$ cat src/rtl/control_unit_fsm_if.sv
// Control bundle between the main control FSM and the datapath.
// The FSM side is the master; the datapath side is the slave.
interface control_unit_fsm_if;
  logic [5:0] opcode;
  logic       memReady;
  logic [2:0] unitControl;
  logic       aluSrcA;
  logic [1:0] aluSrcB;
  logic       regDst;
  logic       memToReg;
  logic       regWrite;
  logic       iorD;
  logic       memRead;
  logic       memWrite;
  logic       irWrite;
  logic       pcWrite;
  logic       pcWriteCond;
  logic [1:0] pcSrc;
  logic [3:0] state;
  logic       illegalOp;
  logic       memTimeout;

  modport master (
    input  opcode,
    input  memReady,
    output unitControl,
    output aluSrcA,
    output aluSrcB,
    output regDst,
    output memToReg,
    output regWrite,
    output iorD,
    output memRead,
    output memWrite,
    output irWrite,
    output pcWrite,
    output pcWriteCond,
    output pcSrc,
    output state,
    output illegalOp,
    output memTimeout
  );

  modport slave (
    output opcode,
    output memReady,
    input  unitControl,
    input  aluSrcA,
    input  aluSrcB,
    input  regDst,
    input  memToReg,
    input  regWrite,
    input  iorD,
    input  memRead,
    input  memWrite,
    input  irWrite,
    input  pcWrite,
    input  pcWriteCond,
    input  pcSrc,
    input  state,
    input  illegalOp,
    input  memTimeout
  );
endinterface

$ cat src/rtl/control_unit_fsm.sv
// Multicycle MIPS main control FSM: fetch/decode/execute/mem/writeback
// sequencing with an optional bounded wait on the memory handshake.
module control_unit_fsm #(
  parameter int unsigned WAIT_LIMIT = 0
) (
  input  logic               clk,
  input  logic               reset,
  control_unit_fsm_if.master bus
);

  typedef enum logic [3:0] {
    FETCH    = 4'd0,
    DECODE   = 4'd1,
    EXEC_R   = 4'd2,
    EXEC_I   = 4'd3,
    MEM_ADDR = 4'd4,
    MEM_RD   = 4'd5,
    MEM_WB   = 4'd6,
    MEM_WR   = 4'd7,
    ALU_WB   = 4'd8,
    BRANCH   = 4'd9,
    JUMP     = 4'd10
  } state_t;

  localparam logic [5:0] OP_R    = 6'b000000;
  localparam logic [5:0] OP_ADDI = 6'b001000;
  localparam logic [5:0] OP_ANDI = 6'b001100;
  localparam logic [5:0] OP_ORI  = 6'b001101;
  localparam logic [5:0] OP_SLTI = 6'b001010;
  localparam logic [5:0] OP_LW   = 6'b100011;
  localparam logic [5:0] OP_SW   = 6'b101011;
  localparam logic [5:0] OP_BEQ  = 6'b000100;
  localparam logic [5:0] OP_J    = 6'b000010;

  localparam bit         HAS_LIM = (WAIT_LIMIT != 0);
  localparam logic [7:0] LIM_M1  = 8'(WAIT_LIMIT - 1);

  state_t     st_q;
  state_t     st_n;
  logic [7:0] cnt_q;
  logic [7:0] cnt_n;
  logic       ill_q;
  logic       ill_n;
  logic       tmo_q;
  logic       tmo_n;

  logic [5:0] op;
  logic       rdy;
  logic       is_r;
  logic       is_i;
  logic       is_mem;
  logic       is_beq;
  logic       is_j;
  logic       waiting;
  logic       lim_hit;

  logic [2:0] uc;
  logic       src_a;
  logic [1:0] src_b;
  logic       reg_dst;
  logic       mem_to_reg;
  logic       reg_wr;
  logic       iord;
  logic       mem_rd;
  logic       mem_wr;
  logic       ir_wr;
  logic       pc_wr;
  logic       pc_wr_cond;
  logic [1:0] pc_src;

  assign op  = bus.opcode;
  assign rdy = bus.memReady;

  assign is_r   = (op == OP_R);
  assign is_i   = (op == OP_ADDI) || (op == OP_ANDI) ||
                  (op == OP_ORI)  || (op == OP_SLTI);
  assign is_mem = (op == OP_LW) || (op == OP_SW);
  assign is_beq = (op == OP_BEQ);
  assign is_j   = (op == OP_J);

  // Only the three handshake states ever stall on memReady.
  assign waiting = !rdy &&
                   ((st_q == FETCH) ||
                    (st_q == MEM_RD) ||
                    (st_q == MEM_WR));
  assign lim_hit = HAS_LIM && waiting &&
                   (cnt_q == LIM_M1);

  always_ff @(posedge clk or posedge reset) begin
    if (reset) begin
      st_q  <= FETCH;
      cnt_q <= 8'd0;
      ill_q <= 1'b0;
      tmo_q <= 1'b0;
    end else begin
      st_q  <= st_n;
      cnt_q <= cnt_n;
      ill_q <= ill_n;
      tmo_q <= tmo_n;
    end
  end

  always_comb begin
    st_n       = st_q;
    ill_n      = 1'b0;
    tmo_n      = 1'b0;
    uc         = 3'b000;
    src_a      = 1'b0;
    src_b      = 2'b00;
    reg_dst    = 1'b0;
    mem_to_reg = 1'b0;
    reg_wr     = 1'b0;
    iord       = 1'b0;
    mem_rd     = 1'b0;
    mem_wr     = 1'b0;
    ir_wr      = 1'b0;
    pc_wr      = 1'b0;
    pc_wr_cond = 1'b0;
    pc_src     = 2'b00;

    case (st_q)
      FETCH: begin
        mem_rd = 1'b1;
        src_b  = 2'b01;
        uc     = 3'b010;
        if (rdy) begin
          ir_wr = 1'b1;
          pc_wr = 1'b1;
          st_n  = DECODE;
        end else if (lim_hit) begin
          st_n  = FETCH;
          tmo_n = 1'b1;
        end
      end
      DECODE: begin
        src_b = 2'b11;
        uc    = 3'b010;
        unique case (1'b1)
          is_r:    st_n = EXEC_R;
          is_i:    st_n = EXEC_I;
          is_mem:  st_n = MEM_ADDR;
          is_beq:  st_n = BRANCH;
          is_j:    st_n = JUMP;
          default: begin
            st_n  = FETCH;
            ill_n = 1'b1;
          end
        endcase
      end
      EXEC_R: begin
        src_a = 1'b1;
        st_n  = ALU_WB;
      end
      EXEC_I: begin
        src_a = 1'b1;
        src_b = 2'b10;
        case (op)
          OP_ORI:  uc = 3'b001;
          OP_ANDI: uc = 3'b011;
          OP_SLTI: uc = 3'b111;
          default: uc = 3'b010;
        endcase
        st_n = ALU_WB;
      end
      ALU_WB: begin
        reg_wr  = 1'b1;
        reg_dst = is_r;
        st_n    = FETCH;
      end
      MEM_ADDR: begin
        src_a = 1'b1;
        src_b = 2'b10;
        uc    = 3'b010;
        st_n  = (op == OP_LW) ? MEM_RD : MEM_WR;
      end
      MEM_RD: begin
        iord   = 1'b1;
        mem_rd = 1'b1;
        if (rdy) begin
          st_n = MEM_WB;
        end else if (lim_hit) begin
          st_n  = FETCH;
          tmo_n = 1'b1;
        end
      end
      MEM_WB: begin
        reg_wr     = 1'b1;
        mem_to_reg = 1'b1;
        st_n       = FETCH;
      end
      MEM_WR: begin
        iord   = 1'b1;
        mem_wr = 1'b1;
        if (rdy) begin
          st_n = FETCH;
        end else if (lim_hit) begin
          st_n  = FETCH;
          tmo_n = 1'b1;
        end
      end
      BRANCH: begin
        src_a      = 1'b1;
        uc         = 3'b110;
        pc_wr_cond = 1'b1;
        pc_src     = 2'b01;
        st_n       = FETCH;
      end
      JUMP: begin
        pc_wr  = 1'b1;
        pc_src = 2'b10;
        st_n   = FETCH;
      end
      default: st_n = FETCH;
    endcase
  end

  // A timeout re-entering FETCH counts as an entry and clears the count.
  always_comb begin
    cnt_n = cnt_q;
    if ((st_n != st_q) || tmo_n) begin
      cnt_n = 8'd0;
    end else if (waiting && (cnt_q != 8'hff)) begin
      cnt_n = cnt_q + 8'd1;
    end
  end

  // Reset masks every output so nothing fires while it is held.
  assign bus.unitControl = reset ? 3'b000 : uc;
  assign bus.aluSrcA     = !reset && src_a;
  assign bus.aluSrcB     = reset ? 2'b00 : src_b;
  assign bus.regDst      = !reset && reg_dst;
  assign bus.memToReg    = !reset && mem_to_reg;
  assign bus.regWrite    = !reset && reg_wr;
  assign bus.iorD        = !reset && iord;
  assign bus.memRead     = !reset && mem_rd;
  assign bus.memWrite    = !reset && mem_wr;
  assign bus.irWrite     = !reset && ir_wr;
  assign bus.pcWrite     = !reset && pc_wr;
  assign bus.pcWriteCond = !reset && pc_wr_cond;
  assign bus.pcSrc       = reset ? 2'b00 : pc_src;
  assign bus.state       = reset ? 4'd0 : st_q;
  assign bus.illegalOp   = !reset && ill_q;
  assign bus.memTimeout  = !reset && tmo_q;

endmodule

$ cat src/flat_wrapper.sv
// flat-port wrapper written by rule: the top's interface ports become plain ports
module control_unit_fsm_flat 
#(
  parameter int unsigned WAIT_LIMIT = 0
)
  (clk, reset, bus_opcode, bus_memReady, bus_unitControl, bus_aluSrcA, bus_aluSrcB, bus_regDst, bus_memToReg, bus_regWrite, bus_iorD, bus_memRead, bus_memWrite, bus_irWrite, bus_pcWrite, bus_pcWriteCond, bus_pcSrc, bus_state, bus_illegalOp, bus_memTimeout);
  control_unit_fsm_if bus_i ();
  input  logic clk;
  input  logic reset;
  input wire logic [$bits(bus_i.opcode)-1:0] bus_opcode;
  input wire logic [$bits(bus_i.memReady)-1:0] bus_memReady;
  output wire logic [$bits(bus_i.unitControl)-1:0] bus_unitControl;
  output wire logic [$bits(bus_i.aluSrcA)-1:0] bus_aluSrcA;
  output wire logic [$bits(bus_i.aluSrcB)-1:0] bus_aluSrcB;
  output wire logic [$bits(bus_i.regDst)-1:0] bus_regDst;
  output wire logic [$bits(bus_i.memToReg)-1:0] bus_memToReg;
  output wire logic [$bits(bus_i.regWrite)-1:0] bus_regWrite;
  output wire logic [$bits(bus_i.iorD)-1:0] bus_iorD;
  output wire logic [$bits(bus_i.memRead)-1:0] bus_memRead;
  output wire logic [$bits(bus_i.memWrite)-1:0] bus_memWrite;
  output wire logic [$bits(bus_i.irWrite)-1:0] bus_irWrite;
  output wire logic [$bits(bus_i.pcWrite)-1:0] bus_pcWrite;
  output wire logic [$bits(bus_i.pcWriteCond)-1:0] bus_pcWriteCond;
  output wire logic [$bits(bus_i.pcSrc)-1:0] bus_pcSrc;
  output wire logic [$bits(bus_i.state)-1:0] bus_state;
  output wire logic [$bits(bus_i.illegalOp)-1:0] bus_illegalOp;
  output wire logic [$bits(bus_i.memTimeout)-1:0] bus_memTimeout;
  assign bus_i.opcode = bus_opcode;
  assign bus_i.memReady = bus_memReady;
  assign bus_unitControl = bus_i.unitControl;
  assign bus_aluSrcA = bus_i.aluSrcA;
  assign bus_aluSrcB = bus_i.aluSrcB;
  assign bus_regDst = bus_i.regDst;
  assign bus_memToReg = bus_i.memToReg;
  assign bus_regWrite = bus_i.regWrite;
  assign bus_iorD = bus_i.iorD;
  assign bus_memRead = bus_i.memRead;
  assign bus_memWrite = bus_i.memWrite;
  assign bus_irWrite = bus_i.irWrite;
  assign bus_pcWrite = bus_i.pcWrite;
  assign bus_pcWriteCond = bus_i.pcWriteCond;
  assign bus_pcSrc = bus_i.pcSrc;
  assign bus_state = bus_i.state;
  assign bus_illegalOp = bus_i.illegalOp;
  assign bus_memTimeout = bus_i.memTimeout;
  control_unit_fsm #(.WAIT_LIMIT(WAIT_LIMIT)) u_core (.clk(clk), .reset(reset), .bus(bus_i));
endmodule
$ cat config.mk
export PLATFORM = asap7
export DESIGN_NAME = control_unit_fsm_flat
export DESIGN_NICKNAME = d
export VERILOG_FILES = /design/src/rtl/control_unit_fsm_if.sv /design/src/rtl/control_unit_fsm.sv /design/src/flat_wrapper.sv
export SDC_FILE = /design/constraint.sdc
export NUM_CORES = 1
export LEC_CHECK = 0
export ABC_AREA = 1
export BUFFER_PORTS_ARGS = -buffer_cell BUFx4_ASAP7_75t_R
export CAP_MARGIN = 20
export CORE_MARGIN = 1.5
export CORE_UTILIZATION = 53
export CORNER = TC
export CTS_CLUSTER_DIAMETER = 8
export DETAILED_ROUTE_END_ITERATION = 10
export HOLD_SLACK_MARGIN = 3.0
export PLACE_DENSITY = 0.95
export SLEW_MARGIN = 25
export SYNTH_ARGS = -nofsm -noshare
export SYNTH_HDL_FRONTEND = slang
export SYNTH_SLANG_ARGS = --single-unit
$ cat constraint.sdc
# times in ps, capacitances in fF
create_clock -name clk -period 770 [get_ports clk]
set_clock_uncertainty 20 [all_clocks]
set_input_delay 38.5 -clock clk [delete_from_list [all_inputs] [get_ports clk]]
set_output_delay 38.5 -clock clk [all_outputs]
set_load 0.5 [all_outputs]
Word level (Yosys, flattened, before mapping). Cells that the tools add are included. W data, S select, Z words.

Div/mod/pow operators: 0. Muxes and demuxes: 27. Add/sub/neg operators: 0. Magnitude comparators: 0. Shift-type cells: 0. Multiply operators: 0. Equal/unequal tests: 21. Bitwise operators: 0. Reductions and logical operators: 27.

Operators with widths (number): $eq A6 B4 Y1 const B (4); $pmux W4 S6 (1); $pmux W4 S5 (1); $pmux W3 S3 (2); $eq A4 B3 Y1 const B (4); $mux W4 (4); $eq A4 B4 Y1 const B (3); $eq A6 B6 Y1 const B (2); $mux W1 (12); $logic_and A1 B1 Y1 (11); $reduce_or A2 Y1 (5); $eq A4 B2 Y1 const B (2); $eq A6 B2 Y1 const B (1); $eq A6 B3 Y1 const B (1); $logic_not A6 Y1 (1); $mux W2 (3); $ne A2 B2 Y1 const B (3); $pmux W2 S3 (1); $reduce_or A5 Y1 (1); $eq A4 B1 Y1 const B (1); $logic_not A4 Y1 (1); $logic_or A1 B1 Y1 (4); $pmux W2 S2 (1); $reduce_or A4 Y1 (1); 5 further kinds (5).

Input bits: 9. Output and inout port bits: 23. Latch bits: 0. Register bits: 5. Memory bits (read-only): 0. RAM bits: 0. Word-level logic and storage cells: 77. Memories kept: 0.

Depth between registers and ports, before layout. Gate-level depths: netlist of the first run.

Depth in word-level cells: 7. Mapped depth: 7. Gate-level depth less buffers: 7.

Least setup slack after synthesis of the first run. Ideal clock, no wire load.

Path kind: flip-flop to flip-flop. Start point: register u_core.st_q[3]. End point: register u_core.st_q[1]. Buffers on the path: 0. Stages on the path, launching flop included: 8. Arrival: 220.6 ps. Setup slack: 506.9 ps. Data required time: 727.5 ps. Path through: DFFASRHQNx1 NAND2x1 INVx3 NAND2x2 AO21x2 INVx3 AND2x2 AOI21x1.

Longest elaborated chain between the ends: 3. Elaborated cells on any way between the ends: 13. Those cells by class: eq/ne: 9; mux: 1; reduce/logical: 3.

RTL lines: from (decl) (line control_unit_fsm.sv:38) `state_t st_q;`; from (signal assigned) (line control_unit_fsm.sv:96) `st_q <= st_n;`; $eq A4 B2 Y1 (tied with other cells) (line control_unit_fsm.sv:121) `case (st_q)`; $reduce_or A2 Y1 (no line) or $ne A2 B2 Y1 (tied branches); $pmux W4 S6 or $reduce_and A3 Y1 (tied branches).

Several ways; a longest one is shown, not always the timed one. A chain may end at the register's enable or synchronous reset.

Final worst setup path of the first run.
Start point: register u_core.st_q[3]. End point: output port bus_unitControl[1].

Longest elaborated chain between the ends: 4. Elaborated cells on any way between the ends: 8. Those cells by class: eq/ne: 4; mux: 2; reduce/logical: 2.

RTL lines: $eq A4 B3 Y1 (tied with other cells) (line control_unit_fsm.sv:121); $reduce_or A3 Y1 (no line); $pmux W3 S3 * (line control_unit_fsm.sv:121); $mux W3 * (line control_unit_fsm.sv:228) `assign bus.unitControl = reset ? 3'b000 : uc;`; to (decl) (line flat_wrapper.sv:12) `output wire logic [$bits(bus_i.unitControl)-1:0] bus_unitControl;`.

Mark *: on every way between the ends. The rest lies on a longest branch, timed or not.

==> results.md, run 1 <==
* Fin crit period at roughly 330 ps
* WL/cell at about 1.4 um
* Final ANT Viol Nets at 0
* Area growth, synth to finish at 38.0%
* Post-synthesis compound-gate area fraction at around 18%
* IO Count at 32
* Num rows at 16
* Top cell type's share of synthesized area at approximately 18%
* MaxCap Viol Count at 0
* Die area at approximately 56 sq um
* Final Hold Vio Count at 0
* Largest family of logic cells by synthesized area: simple AND/OR/NAND/NOR gates
* Starting Density at a little under three fifths
* Post-synthesis xor/xnor area fraction at 0%
* Register area at about 1.9 sq um
* N_diodes at 0
* # fillers at around 120
* Period utilization at a little over two fifths
* Max-slew violations at 0
* Mapped Area at around 11 sq um
* Setup crit end kind: output port
* CP required at between 700 and 800 ps
* Crit path max-delay family: simple AND/OR/NAND/NOR gates
* Worst R2R Setup Slack at between 400 and 500 ps
* Worst-Skew Late Latency at between 30 and 40 ps
* #FFs+latches synth at 5
* DRT Pass-1 Iters at 2
* GPL Wtd Cong at between 0.5 and 0.6
* Final setup viols at 0
* Reg clk slew, reported paths at approximately 12 ps
* Yosys warns at 1
* Status: completed
* Most used cell, CP: NAND2x1
* VDD IR-drop max at around 2.1 mV
* Iter 0 DRT Violations at 15
* Post-synthesis cell type count at 26
* Adder-cell share of the synthesized area at 0%
* Die X at approximately 7.5 um
* Critical Path AT at between 200 and 300 ps
* Commonest non-fill, non-tap cell in the layout: BUFx4
* Drc violations at 0
* Pwr Density at 6050 mW/mm^2
* RSZ-0062 raised after global routing: false
* Leakage at ~13 nW
* Fin nets at approximately 140
* Vias in the first global route at 916
* Gate count after technology mapping at slightly below 100
* Area contributors post-synth: DFFASRHQNx1 (18%), NOR2x1 (12%), NAND2x1 (10%), AOI21x1 (7.7%), AND3x1 (7.5%)
* Dpl cell area at 14.2 sq um
* Multi-input gate area at around 7.3 sq um
* Buf/Inv on CP at 1
* Register area share after synthesis at around 18%
* Setup tns final at 0 ps
* H-tree depth reported by CTS at 1
* Clk sinks at 5
* Slew margin rel. at between 60% and 70%
* Simple-Gate Fraction of Synth Area at roughly half
* Most frequent cells in the layout: BUFx4 (30), NOR2x1 (15), NAND2x1 (12)
* Total CTS buffers at 3
* Critical-path maximum fanout at 6
* Post-DP HPWL at 206 um
* Via Count at a little under 900
* Final Util at between 70% and 80%
* Slowest CP cell: DFFASRHQNx1
* Fmax at about 3.0 GHz
* GR Util All Layers at 5.19%
* Critical path type: register to output port
* Die height at 7.46 um
* Via density at between 5 and 6
* Worst-path cell chain: NAND2x1 > NOR2x1 > AND2x2 > AOI21x1 > NAND2x1 > BUFx4
* Crit path launch type: register
* Pin count of the biggest net entering global routing at 11
* Routed Wire Length at around 230 um
* Share of layout cells above drive strength 1 at between 30% and 40%
* Clk buf depth at 2
* Global-route wire length before repair at 387 um
* Worst slew pin tran at a little under 100 ps
* Cell accounting for the most synthesized area: DFFASRHQNx1
* Crit path largest cell delay at 84 ps
* Hold crit path type: input pin to register
* Mean post-synth cell area at roughly 0.11 sq um
* Post-CTS setup buffers at 0
* Root Buffer Master: BUFx2
* Layout Cell Area excl Fill at around 15 sq um
* Core area at about 19 sq um
* GRT Residual Overflow at 0
* Input/output buffers at 30
* CTS tree: built
==> report_power, final <==
| group | internal (W) | total (W) | switching, W |
|---|---|---|---|
| clock network | 0.00000519 | 0.00000837 | 0.00000318 |
| registers | 0.0000125 | 0.0000196 | 0.00000714 |
| logic | 0.0000297 | 0.0000600 | 0.0000304 |
| total | 0.0000473 | 0.0000880 | 0.0000407 |
==> kinds of logic after synthesis <==
| logic type | count (synthesis) |
|---|---|
| simple gates | 55 |
| flops | 5 |
| other cells | 2 |
| buf+inv | 20 |
| compound gates | 17 |
==> flip-flops by register name (all words and copies together), names as in the netlist <==
name          cells
u_core.ill_q      1
u_core.st_q       4
==> cell type report <==
| class | count | area share, % |
|---|---|---|
| clock buffer | 4 | 2.00 |
| inverter | 15 | 5.11 |
| multi-input combinational | 72 | 50.1 |
| sequential | 5 | 13.0 |
| tap | 32 | 6.41 |
| tie | 6 | 1.80 |
| timing repair buffer | 31 | 21.5 |
==> cells in the mapped netlist <==
| master | number |
|---|---|
| NOR2x1 | 15 |
| AND3x1 | 9 |
| INVx3 | 2 |
| AO21x2 | 1 |
| AND2x4 | 2 |
| AO21x1 | 3 |
| AND5x1 | 1 |
| NAND3x1 | 4 |
| INVx2 | 2 |
| TIELOx1 | 1 |
| NAND2x2 | 1 |
| DFFASRHQNx1 | 5 |
| TIEHIx1 | 1 |
| NOR2x2 | 1 |
| AND2x2 | 7 |
| OAI22x1 | 1 |
| BUFx2 | 2 |
| AO32x1 | 1 |
| NAND2x1 | 12 |
| BUFx3 | 1 |
| AND4x1 | 3 |
| OA21x2 | 2 |
| INVx1 | 11 |
| BUFx6f | 2 |
| AOI21x1 | 7 |
| OAI21x1 | 2 |
==> worst register-to-register path, stage by stage (launching register included) <==
cell and delay, ps:
DFFASRHQNx1 84, NAND2x1 44, INVx3 20, NAND2x2 16, AO21x2 31, INVx3 11
AND2x2 21, AOI21x1 12
==> layer usage <==
| metal | wire length [um] | track usage (%) | vias up |
|---|---|---|---|
| M6 | 0 | 0 | 0 |
| M3 | 115 | 11.2 | 48 |
| M4 | 20 | 2.39 | 14 |
| M2 | 80 | 9.22 | 455 |
| M1 | - | - | 378 |
| M5 | 11 | 2.43 | 0 |
| M7 | 0 | 0 | - |
==> metrics by stage <==
step / cells / hold WS (ps) / setup WS [ps] / power (W)
2_1_floorplan: 103 / 23.6 / 507 / 0.0000629
3_3_place_gp: 160 / 40.5 / 486 / 0.0000791
3_5_place_dp: 160 / 40.5 / 483 / 0.0000799
4_1_cts: 165 / 15.8 / 442 / 0.0000884
5_1_grt: 165 / 16.3 / 433 / 0.0000922
6_report: 165 / 16.5 / 442 / 0.0000880
==> what timing repair did <==
action | in CTS | in global routing
endpoints found under the hold margin | 5 | 0
gates resized for setup | 0 | 0
hold buffers | 1 | 0
==> final timing paths <==
path                                       to      startpoint  cells past startpoint
setup reg to reg               u_core.st_q[1]  u_core.st_q[3]                      7
hold reg to reg                u_core.st_q[3]  u_core.st_q[1]                      1
hold / removal                 u_core.st_q[3]   bus_opcode[1]                      3
setup / recovery           bus_unitControl[1]  u_core.st_q[3]                      6
max in group asynchronous      u_core.st_q[3]           reset                      3
min in group asynchronous      u_core.st_q[0]           reset                      3
Note: power is estimated with default switching activity, not from simulation.
==> inputs of run 2 (changes only) <==
Settings changed: CORE_UTILIZATION 53 to 45, PLACE_DENSITY 0.95 to 0.88.
Clock period 770 ps to 264 ps, I/O delays scaled along.
==> results.md, run 2 (synthesized netlist as in run 1, its figures left out) <==
* Root Buffer Master: BUFx2
* Most frequent cells in the layout: BUFx4 (22), NOR2x1 (13), BUFx3 (13)
* Critical Path AT at between 200 and 300 ps
* Layout Cell Area excl Fill at between 15 and 20 sq um
* Total power draw at about 0.00031 W
* Crit path launch type: register
* GR Util All Layers at around 5.5%
* DRT Pass-1 Iters at 3
* Die area at around 61 sq um
* GPL Wtd Cong at between 0.4 and 0.5
* Pin count of the biggest net entering global routing at 10
* IO Count at 32
* Most used cell, CP: NAND2x1
* Hold crit path type: input pin to register
* Commonest non-fill, non-tap cell in the layout: BUFx4
* Worst hold slack at roughly 9.6 ps
* Starting Density at 47.8%
* Crit path max-delay family: simple AND/OR/NAND/NOR gates
* CP required at between 200 and 250 ps
* Via Count at between 900 and 1000
* Buf/Inv on CP at 1
* Worst setup margin at -20.4 ps
* CTS tree: built
* Largest regs: u_core.st_q x4, u_core.ill_q x1
* GRT Residual Overflow at 0
* Fmax at ~3.5 GHz
* Critical-path maximum fanout at 4
* Routed Wire Length at ~270 um
* H-tree depth reported by CTS at 1
* Die height at a little under 8 um
* Final Hold Vio Count at 0
* Worst-path cell chain: NAND2x1 > NOR2x1 > AND2x2 > AOI21x1 > NAND2x1 > BUFx4f
* Vias in the first global route at approximately 960
* Dpl cell area at 14.8 sq um
* WL/cell at between 1 and 1.5 um
* Setup tns final at -77.1 ps
* Fin crit period at 284 ps
* MaxCap Viol Count at 0
* Max-slew violations at 0
* Failing checks: setup timing
* Global-route wire length before repair at 425 um
* Input/output buffers at 30
* N_diodes at 0
* Total CTS buffers at 3
* Drc violations at 0
* Reg clk slew, reported paths at roughly 12 ps
* Fin nets at 159
* RSZ-0062 raised after global routing: true
* Pwr Density at a little under 20000 mW/mm^2
* Num rows at 17
* Critical path type: register to output port
* Final setup viols at 9
* Max reg flops at 4
* Status: finished with violations
* Iter 0 DRT Violations at 3
* Crit path largest cell delay at approximately 77 ps
* Via density at 5.42
* Area growth, synth to finish at 54.9%
* Worst slew pin tran at 63.6 ps
* Slew margin rel. at 80.1%
* Clk buf depth at 2
* Setup crit end kind: output port
* Leakage at about 16 nW
* Period utilization at 108%
* Slowest CP cell: DFFASRHQNx1
* Worst-Skew Late Latency at about 35 ps
* VDD IR-drop max at around 9.2 mV
* Final ANT Viol Nets at 0
* # fillers at 125
* Reg with most FFs: u_core.st_q
* Final Util at around three quarters
* Share of layout cells above drive strength 1 at just over 50%
* Clk sinks at 5
* Die X at approximately 7.8 um
* Core area at ~22 sq um
* Post-DP HPWL at 220 um
-- run 2: worst paths after layout --
kind                                 from                 end  slack (ps)  depth (start not counted)
max                        u_core.st_q[3]  bus_unitControl[1]         -20                          6
min                         bus_opcode[1]      u_core.st_q[3]          10                          4
max reg2reg                u_core.st_q[3]        u_core.ill_q          -3                          7
min reg2reg                u_core.st_q[1]      u_core.st_q[3]          63                          2
max in group asynchronous           reset      u_core.st_q[0]         191                          4
min in group asynchronous           reset      u_core.st_q[2]          13                          4
-- run 2: what timing repair did --
action,4_1_cts,5_1_grt
hold endpoints to repair,7,0
pin swaps,7,5
setup buffers,3,4
endpoints found under the setup margin,9,14
gates resized for setup,12,3
hold buffers,4,0
-- run 2: where the power goes --
| part | total, W | internal, W | switching [W] |
|---|---|---|---|
| sequential | 0.0000480 | 0.0000363 | 0.0000117 |
| combinational | 0.000242 | 0.000125 | 0.000117 |
| clock | 0.0000240 | 0.0000151 | 0.00000882 |
| total | 0.000314 | 0.000176 | 0.000137 |
-- run 2: stage by stage --
step / setup slack [ps] / cells
after floorplan: 0.870 / 103
after global placement: 3.74 / 168
final: -20.4 / 183
after CTS: -15.7 / 179
after detailed placement: -0.989 / 168
after global routing: -27.6 / 183
-- run 2: worst min-delay path, stage by stage --
cell and delay (ps):
BUFx2 15, BUFx4 28, AOI21x1 12, OAI22x1 9
-- run 2: layout make-up --
| type | instances | area (sq um) | area share [%] |
|---|---|---|---|
| Clock buffer | 4 | 0.292 | 1.79 |
| Inverter | 15 | 0.773 | 4.73 |
| Multi-Input combinational cell | 72 | 7.48 | 45.8 |
| Sequential cell | 5 | 1.90 | 11.6 |
| Tap cell | 34 | 0.991 | 6.07 |
| Tie cell | 6 | 0.262 | 1.61 |
| Timing Repair Buffer | 47 | 4.64 | 28.4 |
-- run 2: routing by layer --
| layer | wire length, um | part of all wire (%) | global-route usage [%] | up-vias |
|---|---|---|---|---|
| M7 | 0 | 0 | 0 | - |
| M2 | 92 | 35 | 10.0 | 512 |
| M1 | - | - | - | 410 |
| M3 | 140 | 53 | 12.6 | 56 |
| M4 | 22 | 8.3 | 1.31 | 14 |
| M6 | 0 | 0 | 0 | 0 |
| M5 | 10 | 3.8 | 2.24 | 0 |
